## config.mk

```make
export PLATFORM = asap7
export DESIGN_NAME = reqrsp_arbiter
export DESIGN_NICKNAME = d
export VERILOG_FILES = /design/src/rtl/reqrsp_arb_pkg.sv /design/src/rtl/reqrsp_tag_fifo.sv /design/src/rtl/reqrsp_arbiter.sv
export SDC_FILE = /design/constraint.sdc
export NUM_CORES = 1
export LEC_CHECK = 0
export ABC_AREA = 0
export BUFFER_PORTS_ARGS = -buffer_cell BUFx2_ASAP7_75t_R
export CAP_MARGIN = 20
export CORE_MARGIN = 2
export CORE_UTILIZATION = 40
export CORNER = BC
export CTS_BUF_LIST = BUFx2_ASAP7_75t_R BUFx4_ASAP7_75t_R BUFx8_ASAP7_75t_R
export CTS_CLUSTER_DIAMETER = 10
export DETAILED_ROUTE_END_ITERATION = 6
export PLACE_DENSITY_LB_ADDON = 0.3
export SLEW_MARGIN = 20
export SYNTH_ARGS = -nofsm -noshare
export SYNTH_HDL_FRONTEND = slang
export SYNTH_SLANG_ARGS = --single-unit
```

## constraint.sdc

```tcl
# times in ps, capacitances in fF
create_clock -name clock -period 292 [get_ports clock]
set_input_delay 14.6 -clock clock [delete_from_list [all_inputs] [get_ports clock]]
set_output_delay 14.6 -clock clock [all_outputs]
set_load 1 [all_outputs]
```

## src/rtl/reqrsp_arb_pkg.sv

```systemverilog
// Shared types and helpers for the request/response channel arbiter.
// Holds the FSM state encoding, default sizes and the round-robin picker.
package reqrsp_arb_pkg;

  localparam int unsigned NDefault     = 4;
  localparam int unsigned DepthDefault = 4;
  localparam int unsigned WreqDefault  = 32;
  localparam int unsigned WrspDefault  = 32;

  // The picker works on a fixed-width vector so it can live in a package.
  localparam int unsigned MaxN    = 32;
  localparam int unsigned MaxIdxW = 5;

  typedef enum logic [0:0] {
    StIdle   = 1'b0,
    StLocked = 1'b1
  } arb_state_e;

  typedef struct packed {
    logic               found;
    logic [MaxIdxW-1:0] idx;
  } rr_pick_t;

  // First set bit of valid at or after ptr, wrapping modulo n.
  function automatic rr_pick_t rr_pick(input logic [MaxN-1:0] valid,
                                       input int unsigned     ptr,
                                       input int unsigned     n);
    rr_pick_t    res;
    int unsigned cand;
    res = '0;
    for (int unsigned i = 0; i < MaxN; i++) begin
      if (i < n) begin
        cand = (ptr + i) % n;
        if (!res.found && valid[cand[MaxIdxW-1:0]]) begin
          res.found = 1'b1;
          res.idx   = cand[MaxIdxW-1:0];
        end
      end
    end
    return res;
  endfunction

endpackage

```

## src/rtl/reqrsp_tag_fifo.sv

```systemverilog
// In-order FIFO of requester IDs for requests still awaiting a response.
// Only tags are stored; full/empty come from the occupancy count.
module reqrsp_tag_fifo
  import reqrsp_arb_pkg::*;
#(
  parameter int unsigned W     = 2,
  parameter int unsigned DEPTH = 4,
  localparam int unsigned CntW = $clog2(DEPTH + 1)
) (
  input  logic            clock,
  input  logic            reset_n,
  input  logic            push_i,
  input  logic [W-1:0]    tag_i,
  input  logic            pop_i,
  output logic [W-1:0]    head_o,
  output logic            full_o,
  output logic            empty_o,
  output logic [CntW-1:0] count_o
);

  localparam int unsigned PtrW = (DEPTH > 1) ? $clog2(DEPTH) : 1;

  logic [W-1:0]    mem_q [DEPTH];
  logic [PtrW-1:0] wr_ptr_q, wr_ptr_d;
  logic [PtrW-1:0] rd_ptr_q, rd_ptr_d;
  logic [CntW-1:0] count_q, count_d;
  logic            do_push, do_pop;

  assign full_o  = (count_q == CntW'(DEPTH));
  assign empty_o = (count_q == '0);
  assign count_o = count_q;
  assign head_o  = mem_q[rd_ptr_q];

  assign do_push = push_i & ~full_o;
  assign do_pop  = pop_i & ~empty_o;

  always_comb begin
    wr_ptr_d = wr_ptr_q;
    rd_ptr_d = rd_ptr_q;
    count_d  = count_q;
    if (do_push) begin
      wr_ptr_d = (wr_ptr_q == PtrW'(DEPTH - 1)) ? '0 : wr_ptr_q + 1'b1;
    end
    if (do_pop) begin
      rd_ptr_d = (rd_ptr_q == PtrW'(DEPTH - 1)) ? '0 : rd_ptr_q + 1'b1;
    end
    unique case ({do_push, do_pop})
      2'b10:   count_d = count_q + 1'b1;
      2'b01:   count_d = count_q - 1'b1;
      default: count_d = count_q;
    endcase
  end

  always_ff @(posedge clock or negedge reset_n) begin
    if (!reset_n) begin
      wr_ptr_q <= '0;
      rd_ptr_q <= '0;
      count_q  <= '0;
    end else begin
      wr_ptr_q <= wr_ptr_d;
      rd_ptr_q <= rd_ptr_d;
      count_q  <= count_d;
    end
  end

  // Tag storage needs no reset: entries are only read while counted valid.
  always_ff @(posedge clock) begin
    if (do_push) begin
      mem_q[wr_ptr_q] <= tag_i;
    end
  end

endmodule

```

## src/rtl/reqrsp_arbiter.sv

```systemverilog
// Round-robin sharing of one req/rsp channel pair among N requesters.
// Responses return in request order and are steered by the tag FIFO head.
module reqrsp_arbiter
  import reqrsp_arb_pkg::*;
#(
  parameter int unsigned N     = NDefault,
  parameter int unsigned Wreq  = WreqDefault,
  parameter int unsigned Wrsp  = WrspDefault,
  parameter int unsigned DEPTH = DepthDefault,
  localparam int unsigned CntW = $clog2(DEPTH + 1)
) (
  input  logic              clock,
  input  logic              reset_n,
  input  logic [N-1:0]      s_req_valid,
  input  logic [N*Wreq-1:0] s_req_data,
  output logic [N-1:0]      s_req_ready,
  output logic [N-1:0]      s_rsp_valid,
  output logic [Wrsp-1:0]   s_rsp_data,
  input  logic [N-1:0]      s_rsp_ready,
  output logic              m_req_valid,
  output logic [Wreq-1:0]   m_req_data,
  input  logic              m_req_ready,
  input  logic              m_rsp_valid,
  input  logic [Wrsp-1:0]   m_rsp_data,
  output logic              m_rsp_ready,
  output logic [CntW-1:0]   outstanding,
  output logic              orphan_err
);

  localparam int unsigned IdxW = (N > 1) ? $clog2(N) : 1;

  arb_state_e      state_q;
  logic [IdxW-1:0] lock_idx_q;
  logic [IdxW-1:0] rr_ptr_q;
  logic            orphan_q;

  rr_pick_t        pick;
  logic            grant_vld;
  logic [IdxW-1:0] grant_idx;
  logic            req_accept;
  logic            rsp_accept;
  logic [IdxW-1:0] tag_head;
  logic            tag_full;
  logic            tag_empty;

  // A locked grant is held even when full: locking only happens with space.
  always_comb begin
    pick = rr_pick(MaxN'(s_req_valid), 32'(rr_ptr_q), N);
    if (state_q == StLocked) begin
      grant_vld = 1'b1;
      grant_idx = lock_idx_q;
    end else begin
      grant_vld = ~tag_full & pick.found;
      grant_idx = pick.idx[IdxW-1:0];
    end
  end

  // Handshake outputs are gated so they read 0 for the whole reset assertion.
  assign m_req_valid = reset_n & grant_vld;
  assign m_req_data  = s_req_data[32'(grant_idx) * Wreq +: Wreq];
  assign req_accept  = m_req_valid & m_req_ready;
  assign s_req_ready = req_accept ? (N'(1) << grant_idx) : '0;

  assign m_rsp_ready = reset_n & ~tag_empty & s_rsp_ready[tag_head];
  assign s_rsp_valid = (reset_n & m_rsp_valid & ~tag_empty) ? (N'(1) << tag_head) : '0;
  assign s_rsp_data  = m_rsp_data;
  assign rsp_accept  = m_rsp_valid & m_rsp_ready;
  assign orphan_err  = orphan_q;

  always_ff @(posedge clock or negedge reset_n) begin
    if (!reset_n) begin
      state_q    <= StIdle;
      lock_idx_q <= '0;
      rr_ptr_q   <= '0;
      orphan_q   <= 1'b0;
    end else begin
      unique case (state_q)
        StIdle: begin
          if (grant_vld && !m_req_ready) begin
            state_q    <= StLocked;
            lock_idx_q <= grant_idx;
          end
        end
        StLocked: begin
          if (m_req_ready) begin
            state_q <= StIdle;
          end
        end
        default: state_q <= StIdle;
      endcase
      if (req_accept) begin
        rr_ptr_q <= (grant_idx == IdxW'(N - 1)) ? '0 : grant_idx + 1'b1;
      end
      if (m_rsp_valid && tag_empty) begin
        orphan_q <= 1'b1;
      end
    end
  end

  reqrsp_tag_fifo #(
    .W     (IdxW),
    .DEPTH (DEPTH)
  ) u_tag_fifo (
    .clock   (clock),
    .reset_n (reset_n),
    .push_i  (req_accept),
    .tag_i   (grant_idx),
    .pop_i   (rsp_accept),
    .head_o  (tag_head),
    .full_o  (tag_full),
    .empty_o (tag_empty),
    .count_o (outstanding)
  );

endmodule

```

# Word level (Yosys, flattened, before mapping)
# Memory sizes are Yosys's and may differ from the RTL's.
# Index checks and enable logic that the tools add are counted.
[word_totals]
rom_bits = 0
memories = 1
in_bits = 172
ff_bits = 13
latch_bits = 0
out_inout_bits = 78
ram_bits = 8
elab_cells = 82
[classes]
n_addsub = 8
mux = 27
n_shift = 3
reduce_logical = 12
n_eq_ne = 6
magnitude_cmp = 5
n_bitwise = 13
mul = 0
div_mod_pow = 0
[mem_list]
columns = ["name", "words", "word_bits", "read_ports", "rd_clocked_by_memory_dff", "wr", "line", "text"]
rows = [
  ["u_tag_fifo.mem_q", 4, 2, 1, 0, 1, "reqrsp_tag_fifo.sv:23", "logic [W-1:0] mem_q [DEPTH];"],
]
[ops]
columns = ["op", "count"]
rows = [
  ["indexed part select 128 x 8 -> 32 bit", 1],
  ["less-than comparator 2 x 6 -> 1 bit, second input constant", 4],
  ["2-to-1 mux 6 bit", 4],
  ["bitwise AND 1 bit", 10],
  ["binary-select mux 1 bit (select 2 bit)", 5],
  ["2-to-1 mux 1 bit", 10],
  ["adder 2 x 1 -> 2 bit, second input constant", 4],
  ["equality test 2 bit, second input constant", 4],
  ["2-to-1 mux 2 bit", 4],
  ["2-to-1 mux 4 bit", 2],
  ["<< shifter 1 x 2 -> 4 bit, first input constant", 2],
  ["one-hot mux 3 bit (2 select lines)", 1],
  ["logical AND 1 bit", 5],
  ["adder 2 bit, second input constant", 2],
  ["zero test 1 bit", 4],
  ["adder 3 x 1 -> 3 bit, second input constant", 1],
  ["equality test 3 bit, second input constant", 1],
  ["zero test 3 bit", 1],
  ["less-than comparator 2 x 3 -> 1 bit, second input constant", 1],
  ["NOT 1 bit", 3],
  ["subtractor 3 x 1 -> 3 bit, second input constant", 1],
  ["equality test 2 x 1 -> 1 bit, second input constant", 1],
  ["one-hot mux 1 bit (2 select lines)", 1],
  ["AND reduction 2 bit", 1],
  ["nonzero test 2 bit", 1],
]

# Logic depth before layout (Yosys ltp)
# Gate-level depths: netlist of run 1.
[depth]
ltp_word = 19
depth_mapped = 10

# Modules after synthesis
# From an unflattened synthesis of run 1, not the netlist that was laid out.
[hier_totals]
cells_unflattened = 398
area_unflattened_um2 = 41.786
[modules_own_cells]
columns = ["module", "cells_per_inst", "instances", "seq_area_each_um2", "area_each_um2"]
rows = [
  ["reqrsp_arbiter", 308, 1, 2.274, 30.006],
  ["reqrsp_tag_fifo", 90, 1, 4.986, 11.781],
]

# Least setup slack after synthesis of run 1
# OpenSTA, ideal clock, no wires.
[synth_timing]
path_kind = "register to output"
from = "register rr_ptr_q[1]"
to = "output port m_req_data[26]"
path_stages_with_launch = 10
required_ps = 277.4
arrival_ps = 208.2
path_buffers = 2
setup_slack_ps = 69.2
path_cell_list = "DFFASRHQNx1 INVx2 OR3x1 OA211x2 AOI21x1 AO21x1 BUFx6f BUFx4f AND3x1 AO211x2"
[synth_via]
elab_chain_len = 14
[synth_rtl]
columns = ["element", "line", "text"]
rows = [
  ["start, declared", "reqrsp_arbiter.sv:34", "logic [IdxW-1:0] rr_ptr_q;"],
  ["start signal, assigned", "reqrsp_arbiter.sv:92", "rr_ptr_q <= (grant_idx == IdxW'(N - 1)) ? '0 : grant_idx + 1'b1;"],
  ["branches (longest 11 deep; another with adder 2 x 1 -> 2 bit)", "--", ""],
  ["2-to-1 mux 6 bit *", "reqrsp_arb_pkg.sv:34", "if (!res.found && valid[cand[MaxIdxW-1:0]]) begin"],
  ["2-to-1 mux 2 bit *", "reqrsp_arbiter.sv:49", "if (state_q == StLocked) begin"],
  ["indexed part select 128 x 8 -> 32 bit *", "reqrsp_arbiter.sv:60", "assign m_req_data = s_req_data[32'(grant_idx) * Wreq +: Wreq];"],
  ["end, declared", "reqrsp_arbiter.sv:21", "output logic [Wreq-1:0] m_req_data,"],
]
# Mark *: on every way between the ends. The select of a mux whose other input is x is not followed.

# Worst setup path after layout of run 1
[layout_timing]
from = "register rr_ptr_q[1]"
to = "output port m_req_data[29]"
# Same word-level chain as after synthesis.

==> results of run 1 <==
## Yosys cell counts, types with 2 or more instances
master / instances
AO22x1: 2
OR2x2: 5
OA211x2: 7
AO211x2: 32
AO32x1: 2
AO21x1: 42
AND3x1: 75
XNOR2x2: 6
BUFx6f: 11
AOI21x1: 5
OAI21x1: 2
DFFHQNx1: 8
XNOR2x1: 2
BUFx2: 48
OA21x2: 45
AND2x2: 9
NOR2x1: 10
NAND2x1: 14
INVx1: 21
DFFASRHQNx1: 13
BUFx4f: 3
## power by group
part           internal (mW)  switching, mW
Sequential             0.193         0.0588
Clock                 0.0184         0.0343
Combinational          0.620          0.530
## area by class of cell
type                            instances  area [µm²]
Clock buffer                            4       0.292
Tap cell                               76        2.22
Fill cell                             549        50.2
Timing Repair Buffer                  202        15.2
Tie cell                               13       0.569
Multi-Input combinational cell        266        30.2
Sequential cell                        21        7.26
Inverter                               22       0.977
## sequential cells by signal (all words and copies together) (netlist names)
signal,count
lock_idx_q,2
orphan_err,1
rr_ptr_q,2
state_q,1
u_tag_fifo.count_o,3
u_tag_fifo.mem_q,8
u_tag_fifo.rd_ptr_q,2
u_tag_fifo.wr_ptr_q,2
## worst min-delay path: cells and delay by family
| family | cells | cell delay (ps) |
|---|---|---|
| buffers and inverters | 3 | 53 |
## metal layers
metal	GRT usage [%]	vias to the layer above
M1	-	1595
M3	12.7	334
M4	3.59	161
M2	15.4	2146
M7	0	-
M6	0.230	0
M5	5.66	12
## worst paths after layout
path / cells after the start / end
max in group asynchronous: 3 / orphan_err
min in group clock: 4 / state_q
setup reg to reg: 7 / u_tag_fifo.count_o[2]
setup / recovery: 8 / m_req_data[29]
hold / removal: 3 / rr_ptr_q[1]
hold reg to reg: 1 / orphan_err
## cell families after synthesis
| kind of cell | count (synthesis) | synth area share, % |
|---|---|---|
| other cells | 1 | 0.0996 |
| compound gates | 141 | 42.2 |
| xor+xnor | 8 | 2.99 |
| flops | 21 | 16.5 |
| simple gates | 117 | 23.5 |
| buf+inv | 84 | 14.6 |
## per-stage QoR
step           instance area, µm²  total power, mW  hold WS, ps  std cells  setup slack [ps]
4_1_cts                      56.4             1.45        0.337        602            0.0425
3_5_place_dp                 55.7             1.39         20.7        593              36.6
2_1_floorplan                44.4             1.20        -2.30        384              69.2
6_report                     56.7             1.46         6.98        604              7.66
3_3_place_gp                 55.7             1.38         20.6        593              41.9
5_1_grt                      56.7             1.52         6.86        604           0.00913
## what timing repair did
action                                  in CTS  in global routing
gates resized for setup                      1                  6
endpoints found under the setup margin      25                 32
setup buffers                                1                  0
cloned                                       0                  1
pin swaps                                    0                  1
hold buffers                                 4                  1
endpoints found under the hold margin       15                  1
==> summary.txt, run 1 <==
Status
  – Status: completed

Cells and area
  – Area growth syn-to-layout: 29.2%
  – Most common cell after layout, fill and taps aside: BUFx2
  – Diodes inserted: 0
  – Share of layout cells above drive strength 1: between 50 and 60%
  – Final core occ: 53.0%
  – Final net count: 701
  – Most frequent cells in the layout: 194 x BUFx2, 75 x AND3x1, 45 x OA21x2

Power and ir drop
  – Leak pwr: 31.6 nW
  – Pwr dens: 25700 mW/mm²
  – VDD IR max: ~7000 µV

Logic synthesis
  – Yosys reg bits: 21
  – Gate Count Post-Synth: roughly 370
  – Yosys top cell by area: AO211x2
  – Top_reg_cell synth: DFFASRHQNx1
  – Cell area after synthesis: approximately 44 µm²
  – Synth area leaders: AO211x2 17%, AND3x1 15%, DFFASRHQNx1 11%, OA21x2 10%, AO21x1 8.4%
  – Async S/R FF share, synth: 61.9%
  – Seq/Total Area, Yosys: about 17%
  – Netlist cell types: 31
  – Syn_area_per_cell: 0.118 µm²
  – Top cell type's share of synthesized area: 17.0%
  – YS warnings: 1

Global routing
  – First-pass GRT wire length: between 2000 and 2500 µm
  – Gr ovfl total: 0
  – Vias in the first global route: just under 4k
  – GRT Total Usage: 7.54%
  – Largest net degree at the start of global routing: 60

Critical path
  – CP Launch Type: register
  – Delay-heaviest family, CP: compound AO/OA/AOI/OAI gates
  – Critical-path cell list: INVx2 > AO21x1 > AOI21x1 > OA211x2 > OR2x4 > AND3x1 > AO211x2 > BUFx2
  – Max Fanout on Critical Path: 34
  – Critical Path Source: rr_ptr_q[1]
  – Critical path type: reg -> out
  – Worst path required time: 277 ps
  – Critical path's slowest cell: DFFASRHQNx1
  – Critical Path End Type: primary output
  – Buffers & Inverters on Critical Path: 2
  – Slowest stage delay, CP: 58 ps
  – Reg2reg start: u_tag_fifo.rd_ptr_q[0]
  – Worst Path Arrival: roughly 270 ps
  – FF-to-FF setup slack: 60 ps

Drt
  – Mean routed wirelength per cell: 2.35 µm
  – DRT antenna net count: 0
  – Top layer used by detailed routing: M6
  – M2 WL: 477 µm
  – WL M4: approximately 200 µm
  – Routed vias: 4248
  – # DRC: 0
  – WL M3: 545 µm
  – DR iter-0 viols: 94
  – Routed WL: 1420 µm
  – Via density: 7.03
  – Pre-antenna DRT Iters: 4

CTS
  – TritonCTS sink count: 21
  – TritonCTS clock tree: built
  – # H-tree levels: 1
  – Clock Latency Late Sink: 35 ps
  – Reg clk slew, reported paths: roughly 27 ps
  – Deepest clock path buffer count: 2
  – Root Driver: BUFx2
  – CTS buffer count: 3

Floorplan
  – FP Rows: 38
  – Die W: 14.5 µm
  – Initial Util: 41.1%
  – Core area: 107 µm²
  – I/O pins: 250
  – Die area: 210 µm²
  – Die Height: roughly 14 µm

STA
  – Hold Fails Final Rpt: 0
  – Min cycle time layout: 284 ps
  – Pins Over Slew Limit: 0
  – Tcrit/Tclk final: 97.4%
  – Fmax: between 3 and 4 GHz
  – Total negative slack: 0 ps
  – Slew HR: 77.8%
  – RSZ-0062 raised after global routing: yes
  – Worst Skew: 2.57 ps
  – Setup-failing EPs final: 0
  – Tightest Pin Transition: 71.0 ps

Worst hold path
  – Type of the worst min-delay path: in -> async

Placed design
  – Gpl congestion: 0.542
  – Final HPWL DP: 1190 µm
  – IO buf count: 185

Job
  – Maximum capacitance violations: 0
Power figures use the tool's default switching activity.
==> run 2: changes to the inputs <==
clock period = 270 ps   (was 292 ps; I/O delays follow)
==> run 2 against run 1 <==
Net effect: the run now ends with setup timing unresolved; critical path depth grew 1; final cell count grew 3.0%; first-iteration DRC count shrank 14%; die area is the same; non-clock buffer count grew 17; register-to-register slack lost 31 ps; global-route usage grew 0.36 points; sequential share of layout area shrank 0.58 points; largest power group unchanged; via count grew 3.8%; routed wire length grew 8.4%; setup slack lost 18 ps; largest cell class unchanged.
==> summary.txt, run 2 (synthesis results as in run 1) <==
Floorplan
  – FP Rows: 38 (unchanged)
  – I/O pins: 250 (unchanged)
  – Initial Util: 41.1% (unchanged)
  – Die W: 14.5 µm (unchanged)
  – Die area: 210 µm² (unchanged)
  – Die Height: 14.5 µm (unchanged)
  – Core area: 107 µm² (unchanged)

Critical path
  – Critical path type: reg -> out
  – Worst Path Arrival: 267 ps (-3 ps)
  – Worst path required time: 257 ps (-21 ps)
  – Buffers & Inverters on Critical Path: 3 (+1)
  – Reg2reg start: rr_ptr_q[1]
  – Critical-path cell list: INVx2 > OR3x1 > OA211x2 > AOI21x1 > AO21x2 > BUFx12f > AND3x1 > AO211x2 > BUFx3
  – Max Fanout on Critical Path: 9 (-74%)
  – Slowest stage delay, CP: 58 ps (about the same)
  – R2R depth: 10 (+3)
  – Delay-heaviest family, CP: compound AO/OA/AOI/OAI gates
  – Reg2Reg Capture Point: u_tag_fifo.mem_q[1][0]
  – Critical path's slowest cell: DFFASRHQNx1
  – Critical Path End Type: primary output
  – CP Launch Type: register
  – FF-to-FF setup slack: 29 ps (-31 ps)

CTS
  – CTS buffer count: 3 (unchanged)
  – Reg clk slew, reported paths: 31 ps (+4 ps)
  – Root Driver: BUFx2
  – Clock Latency Late Sink: 36 ps (+2 ps)
  – Deepest clock path buffer count: 2 (unchanged)
  – TritonCTS clock tree: built
  – TritonCTS sink count: 21 (unchanged)
  – # H-tree levels: 1 (unchanged)

STA
  – Slew HR: 80.6% (+2.8 points)
  – Fmax: between 3 and 4 GHz
  – Tightest Pin Transition: 62.0 ps (-9.00 ps)
  – Worst hold slack: 5.88 ps (-1.10 ps)
  – Worst Skew: 3.75 ps (+1.18 ps)
  – Pins Over Slew Limit: 0 (unchanged)
  – Total negative slack: -266 ps (-266 ps)
  – Final WS setup: -10.5 ps (-18.2 ps)
  – Tcrit/Tclk final: 104%
  – Min cycle time layout: 280 ps
  – RSZ-0062 raised after global routing: yes
  – Setup-failing EPs final: 33 (+33)
  – Hold Fails Final Rpt: 0 (unchanged)

Drt
  – Via density: 7.09 (+0.79%)
  – WL M4: 228 µm (+14%)
  – DR iter-0 viols: 81 (-14%)
  – Routed WL: 1540 µm (+8.4%)
  – M2 WL: 521 µm (+9.2%)
  – # DRC: 0 (unchanged)
  – Mean routed wirelength per cell: 2.48 µm (+5.3%)
  – DRT antenna net count: 0 (unchanged)
  – Pre-antenna DRT Iters: 3 (-1)
  – Routed vias: 4409 (+3.8%)
  – WL M3: 611 µm (+12%)

Global routing
  – GRT Total Usage: 7.90% (+0.36 points)
  – Gr ovfl total: 0 (unchanged)
  – Largest net degree at the start of global routing: 56 (-6.7%)
  – First-pass GRT wire length: 2160 µm (+3.9%)
  – Vias in the first global route: 3933 (+1.7%)

Power and ir drop
  – Internal cell power: 1.02 mW (+23%)
  – Leak pwr: 34.0 nW (+7.8%)
  – NetSw: 0.720 mW (+16%)
  – Clock power share: 3.4% (-0.2 points)
  – Switching portion of total power: 41.3% (-1.5 points)
  – Combinational power share: 81.4% (+2.4 points)
  – Pwr dens: 29300 mW/mm² (+14%)
  – VDD IR max: 9410 µV (+37%)
  – Seq pwr share: 15.2% (-2.1 points)
  – Total power: 1.74 mW (+20%)

Placed design
  – Final HPWL DP: 1230 µm (+3.5%)
  – IO buf count: 185 (unchanged)
  – Gpl congestion: 0.561 (+3.6%)

Cells and area
  – Largest Register: u_tag_fifo.mem_q
  – Final net count: 719 (+2.6%)
  – Share of layout cells above drive strength 1: 61.0% (+1.3 points)
  – Diodes inserted: 0 (unchanged)
  – Flip-flop count of the largest register after layout: 8 (unchanged)
  – Most common cell after layout, fill and taps aside: BUFx2
  – Area growth syn-to-layout: 35.3%
  – Most frequent cells in the layout: 161 x BUFx2, 75 x AND3x1, 47 x BUFx3

Status
  – Status: finished with violations
  – Failing checks: setup timing

Worst hold path
  – Type of the worst min-delay path: in -> async

Job
  – Maximum capacitance violations: 0 (unchanged)
## run 2: how the worst max path moves through the flow
stage / start / end / slack (ps) / depth (start not counted)
finish: rr_ptr_q[1] / m_req_data[24] / -10 / 9
global route: rr_ptr_q[1] / m_req_data[24] / -17 / 9
CTS: rr_ptr_q[1] / m_req_data[29] / -9 / 9
detailed placement: rr_ptr_q[1] / m_req_data[10] / 21 / 9
global placement: rr_ptr_q[1] / m_req_data[10] / 26 / 9
floorplan: rr_ptr_q[1] / m_req_data[26] / 48 / 9
## run 2: area by class of cell
cell class              instances  area, µm²
flip-flops and latches         21       7.26
inverters                      22      0.977
well taps                      76       2.22
clock buffers                   3      0.219
fillers                       580       47.5
multi-input cells             267       30.4
repair buffers                219       17.7
tie cells                      13      0.569
clock inverters                 1     0.0875
## run 2: tightest hold or removal path: stages
cell   delay, ps
BUFx2         10
BUFx2         16
BUFx2         29
## run 2: per-stage QoR
| stage | cells | setup WS [ps] | utilization, % | area [µm²] |
|---|---|---|---|---|
| floorplan | 384 | 48.3 | - | 44.4 |
| global route | 622 | -17.4 | 55.5 | 59.4 |
| detailed placement | 596 | 21.4 | 52.4 | 56.0 |
| global placement | 596 | 25.6 | 52.4 | 56.0 |
| CTS | 606 | -9.32 | 53.7 | 57.4 |
| finish | 622 | -10.5 | 55.5 | 59.4 |
## run 2: repair_timing
action,4_1_cts,5_1_grt
setup buffers,1,9
gates resized for setup,33,24
cloned,0,7
setup endpoints to repair,33,34
pin swaps,1,9
hold buffers,5,0
endpoints found under the hold margin,15,0
## run 2: metal layers
layer  global-route usage [%]  vias to the layer above  share of wire (%)
M1                          -                     1634                  -
M2                       16.3                     2221                 34
M3                       14.0                      378                 40
M4                       3.77                      164                 15
M5                       4.91                       12                 11
M6                      0.230                        0               0.13
M7                          0                        -                  0
## run 2: power groups by stage
stage | logic (mW) | clock network [mW] | registers (mW)
finish | 1.42 | 0.0588 | 0.265
global route | 1.48 | 0.0621 | 0.269
detailed placement | 1.24 | 0 | 0.279
floorplan | 1.04 | 0 | 0.263
CTS | 1.31 | 0.0590 | 0.273
global placement | 1.23 | 0 | 0.278
==> run 3: changes to the inputs <==
CORE_UTILIZATION = 44   (was 40)
clock period = 317 ps   (was 270 ps; I/O delays follow)
==> run 3 against run 2 <==
Net effect: the run now ends clean; register-to-register slack improved by 43 ps; clock power fell by 18%; count of clock-buffer cells in the layout did not move; global-route usage rose by 0.16 points; setup slack improved by 20 ps; first-iteration DRC count rose by 42%; core utilization rose by 2.7 points.
==> summary.txt, run 3 (synthesis results as in run 1) <==
Cells and area
  – Multi-input gate area: 30.2 µm² (-0.72%)
  – Fill cells: 507 (-13%)
  – Flip-flop count of the largest register after layout: 8 (unchanged)
  – Area growth syn-to-layout: 28.1%
  – Share of layout cells above drive strength 1: 59.2% (-1.8 points)
  – Final net count: 698 (-2.9%)
  – Final non-filler cell total: 597 (-4.0%)
  – Final core occ: 58.2% (+2.7 points)
  – Diodes inserted: 0 (unchanged)
  – Most common cell after layout, fill and taps aside: BUFx2
  – Register Area: 7.26 µm² (unchanged)
  – Post-route cell area: 56.2 µm² (-5.3%)
  – Largest Register: u_tag_fifo.mem_q
  – Most frequent cells in the layout: 192 x BUFx2, 75 x AND3x1, 45 x OA21x2

Power and ir drop
  – Pwr dens: 23600 mW/mm² (-19%)
  – VDD IR max: 8060 µV (-14%)
  – Switching portion of total power: 43.2% (+1.9 points)
  – Seq pwr share: 17.5% (+2.3 points)
  – NetSw: 0.574 mW (-20%)
  – Internal cell power: 0.755 mW (-26%)
  – Clock power share: 3.6% (+0.2 points)
  – Leak pwr: 31.2 nW (-8.2%)
  – Total power: 1.33 mW (-24%)
  – Combinational power share: 78.9% (-2.5 points)

STA
  – Pins Over Slew Limit: 0 (unchanged)
  – Total negative slack: 0 ps (+266 ps)
  – Worst Skew: 3.98 ps (+0.231 ps)
  – Min cycle time layout: 307 ps
  – RSZ-0062 raised after global routing: no
  – Tcrit/Tclk final: 96.9%
  – Tightest Pin Transition: 111 ps (+48.7 ps)
  – Fmax: 3.26 GHz
  – Setup-failing EPs final: 0 (-100%)
  – Hold Fails Final Rpt: 0 (unchanged)
  – Slew HR: 65.4% (-15 points)

Critical path
  – Max Fanout on Critical Path: 71 (+62)
  – Critical Path End Type: primary output
  – Worst Path Arrival: 291 ps (+24 ps)
  – Critical path endpoint: m_req_data[27]
  – FF-to-FF setup slack: 72 ps (+43 ps)
  – Worst path required time: 301 ps (+45 ps)
  – CP Launch Type: register
  – R2R depth: 8 (-2)
  – Reg2Reg Capture Point: rr_ptr_q[1]
  – Critical path type: reg -> out
  – Critical Path Source: rr_ptr_q[1]
  – Reg2reg start: rr_ptr_q[1]

Drt
  – Pre-antenna DRT Iters: 3 (unchanged)
  – Via density: 7.11 (+0.24%)
  – Routed vias: 4242 (-3.8%)
  – # DRC: 0 (unchanged)
  – WL M3: 553 µm (-9.5%)
  – DR iter-0 viols: 115 (+42%)
  – DRT antenna net count: 0 (unchanged)
  – Routed WL: 1420 µm (-7.9%)
  – Mean routed wirelength per cell: 2.38 µm (-4.0%)
  – M2 WL: 477 µm (-8.4%)
  – Top layer used by detailed routing: M6
  – WL M4: 179 µm (-21%)

Global routing
  – Vias in the first global route: 3813 (-3.1%)
  – Largest net degree at the start of global routing: 72 (+29%)
  – Gr ovfl total: 0 (unchanged)
  – GRT Total Usage: 8.06% (+0.16 points)
  – First-pass GRT wire length: 2060 µm (-4.7%)

CTS
  – TritonCTS sink count: 21 (unchanged)
  – Deepest clock path buffer count: 2 (unchanged)
  – Root Driver: BUFx2
  – # H-tree levels: 1 (unchanged)
  – Clock Latency Late Sink: 37 ps (about the same)
  – TritonCTS clock tree: built
  – Reg clk slew, reported paths: 28 ps (-3 ps)
  – CTS buffer count: 3 (unchanged)

Job
  – Maximum capacitance violations: 0 (unchanged)

Placed design
  – Final HPWL DP: 1150 µm (-6.3%)
  – Gpl congestion: 0.576 (+2.5%)
  – IO buf count: 185 (unchanged)
  – Placed Instances: 584 (-2.0%)
  – Post-place instance area: 55.2 µm² (-1.5%)

Floorplan
  – I/O pins: 250 (unchanged)
  – Die area: 196 µm² (-6.6%)
  – FP Rows: 36 (-5.3%)
  – Core area: 96.6 µm² (-9.7%)
  – Initial Util: 45.5% (+4.4 points)
  – Die W: 14.0 µm (-3.4%)
  – Die Height: 14.0 µm (-3.4%)

Worst hold path
  – Type of the worst min-delay path: in -> reg

Status
  – Status: completed
## run 3: changes by cell type in the layout (fill, tap and decap cells not counted)
| cell | previous run | this run |
|---|---|---|
| AND3x2 | 0 | 1 |
| INVx3 | 0 | 1 |
| BUFx4f | 4 | 0 |
| BUFx6f | 9 | 2 |
| BUFx12f | 1 | 0 |
| AO21x1 | 41 | 42 |
| BUFx3 | 47 | 7 |
| AND3x4 | 1 | 0 |
| BUFx10 | 0 | 1 |
| BUFx2 | 161 | 192 |
| AO21x2 | 2 | 0 |
| INVx4 | 1 | 0 |
## run 3: power by group through the flow
| stage | sequential [mW] | clock (mW) | combinational (mW) |
|---|---|---|---|
| 3_5_place_dp | 0.237 | 0 | 1.03 |
| 4_1_cts | 0.233 | 0.0485 | 1.04 |
| 5_1_grt | 0.236 | 0.0525 | 1.10 |
| 2_1_floorplan | 0.224 | 0 | 0.885 |
| 3_3_place_gp | 0.236 | 0 | 1.02 |
| 6_report | 0.232 | 0.0482 | 1.05 |
## run 3: worst max-delay path, cell delays in order, from the launching register on
cell and delay [ps]:
DFFASRHQNx1 59, BUFx3 21, OA21x2 16, OA211x2 22
AOI21x1 14, AO21x1 19, BUFx10 26, AND3x1 27
AO211x2 18, BUFx2 14
## run 3: area by class of cell
type | count | share of cell area, %
Tie cell | 13 | 1.01
Sequential cell | 21 | 12.9
Clock buffer | 3 | 0.389
Inverter | 22 | 1.74
Tap cell | 72 | 3.73
Timing Repair Buffer | 199 | 26.5
Multi-Input combinational cell | 266 | 53.6
Clock inverter | 1 | 0.130
## run 3: layer usage
| layer | up-vias | GRT usage (%) |
|---|---|---|
| M7 | - | 0 |
| M2 | 2101 | 17.1 |
| M6 | 0 | 0.187 |
| M1 | 1589 | - |
| M3 | 347 | 13.6 |
| M4 | 195 | 3.17 |
| M5 | 10 | 6.06 |
## run 3: metrics by stage
stage,hold WS (ps),setup slack (ps)
global placement,22.3,53.7
global route,0.441,3.73
finish,1.78,9.89
CTS,1.01,8.16
detailed placement,22.2,52.0
floorplan,-1.05,93.0
## run 3: how the worst min path moves through the flow
stage / start / end / cells past startpoint
floorplan: reset_n / lock_idx_q[0] / 0
global placement: reset_n / orphan_err / 1
detailed placement: reset_n / orphan_err / 1
CTS: m_rsp_valid / orphan_err / 4
global route: m_rsp_valid / orphan_err / 4
finish: m_rsp_valid / orphan_err / 4
## run 3: timing repair
action	in CTS	in global routing
gates resized for setup	0	2
setup endpoints to repair	0	31
setup buffers	0	5
hold buffers	4	0
endpoints found under the hold margin	15	0
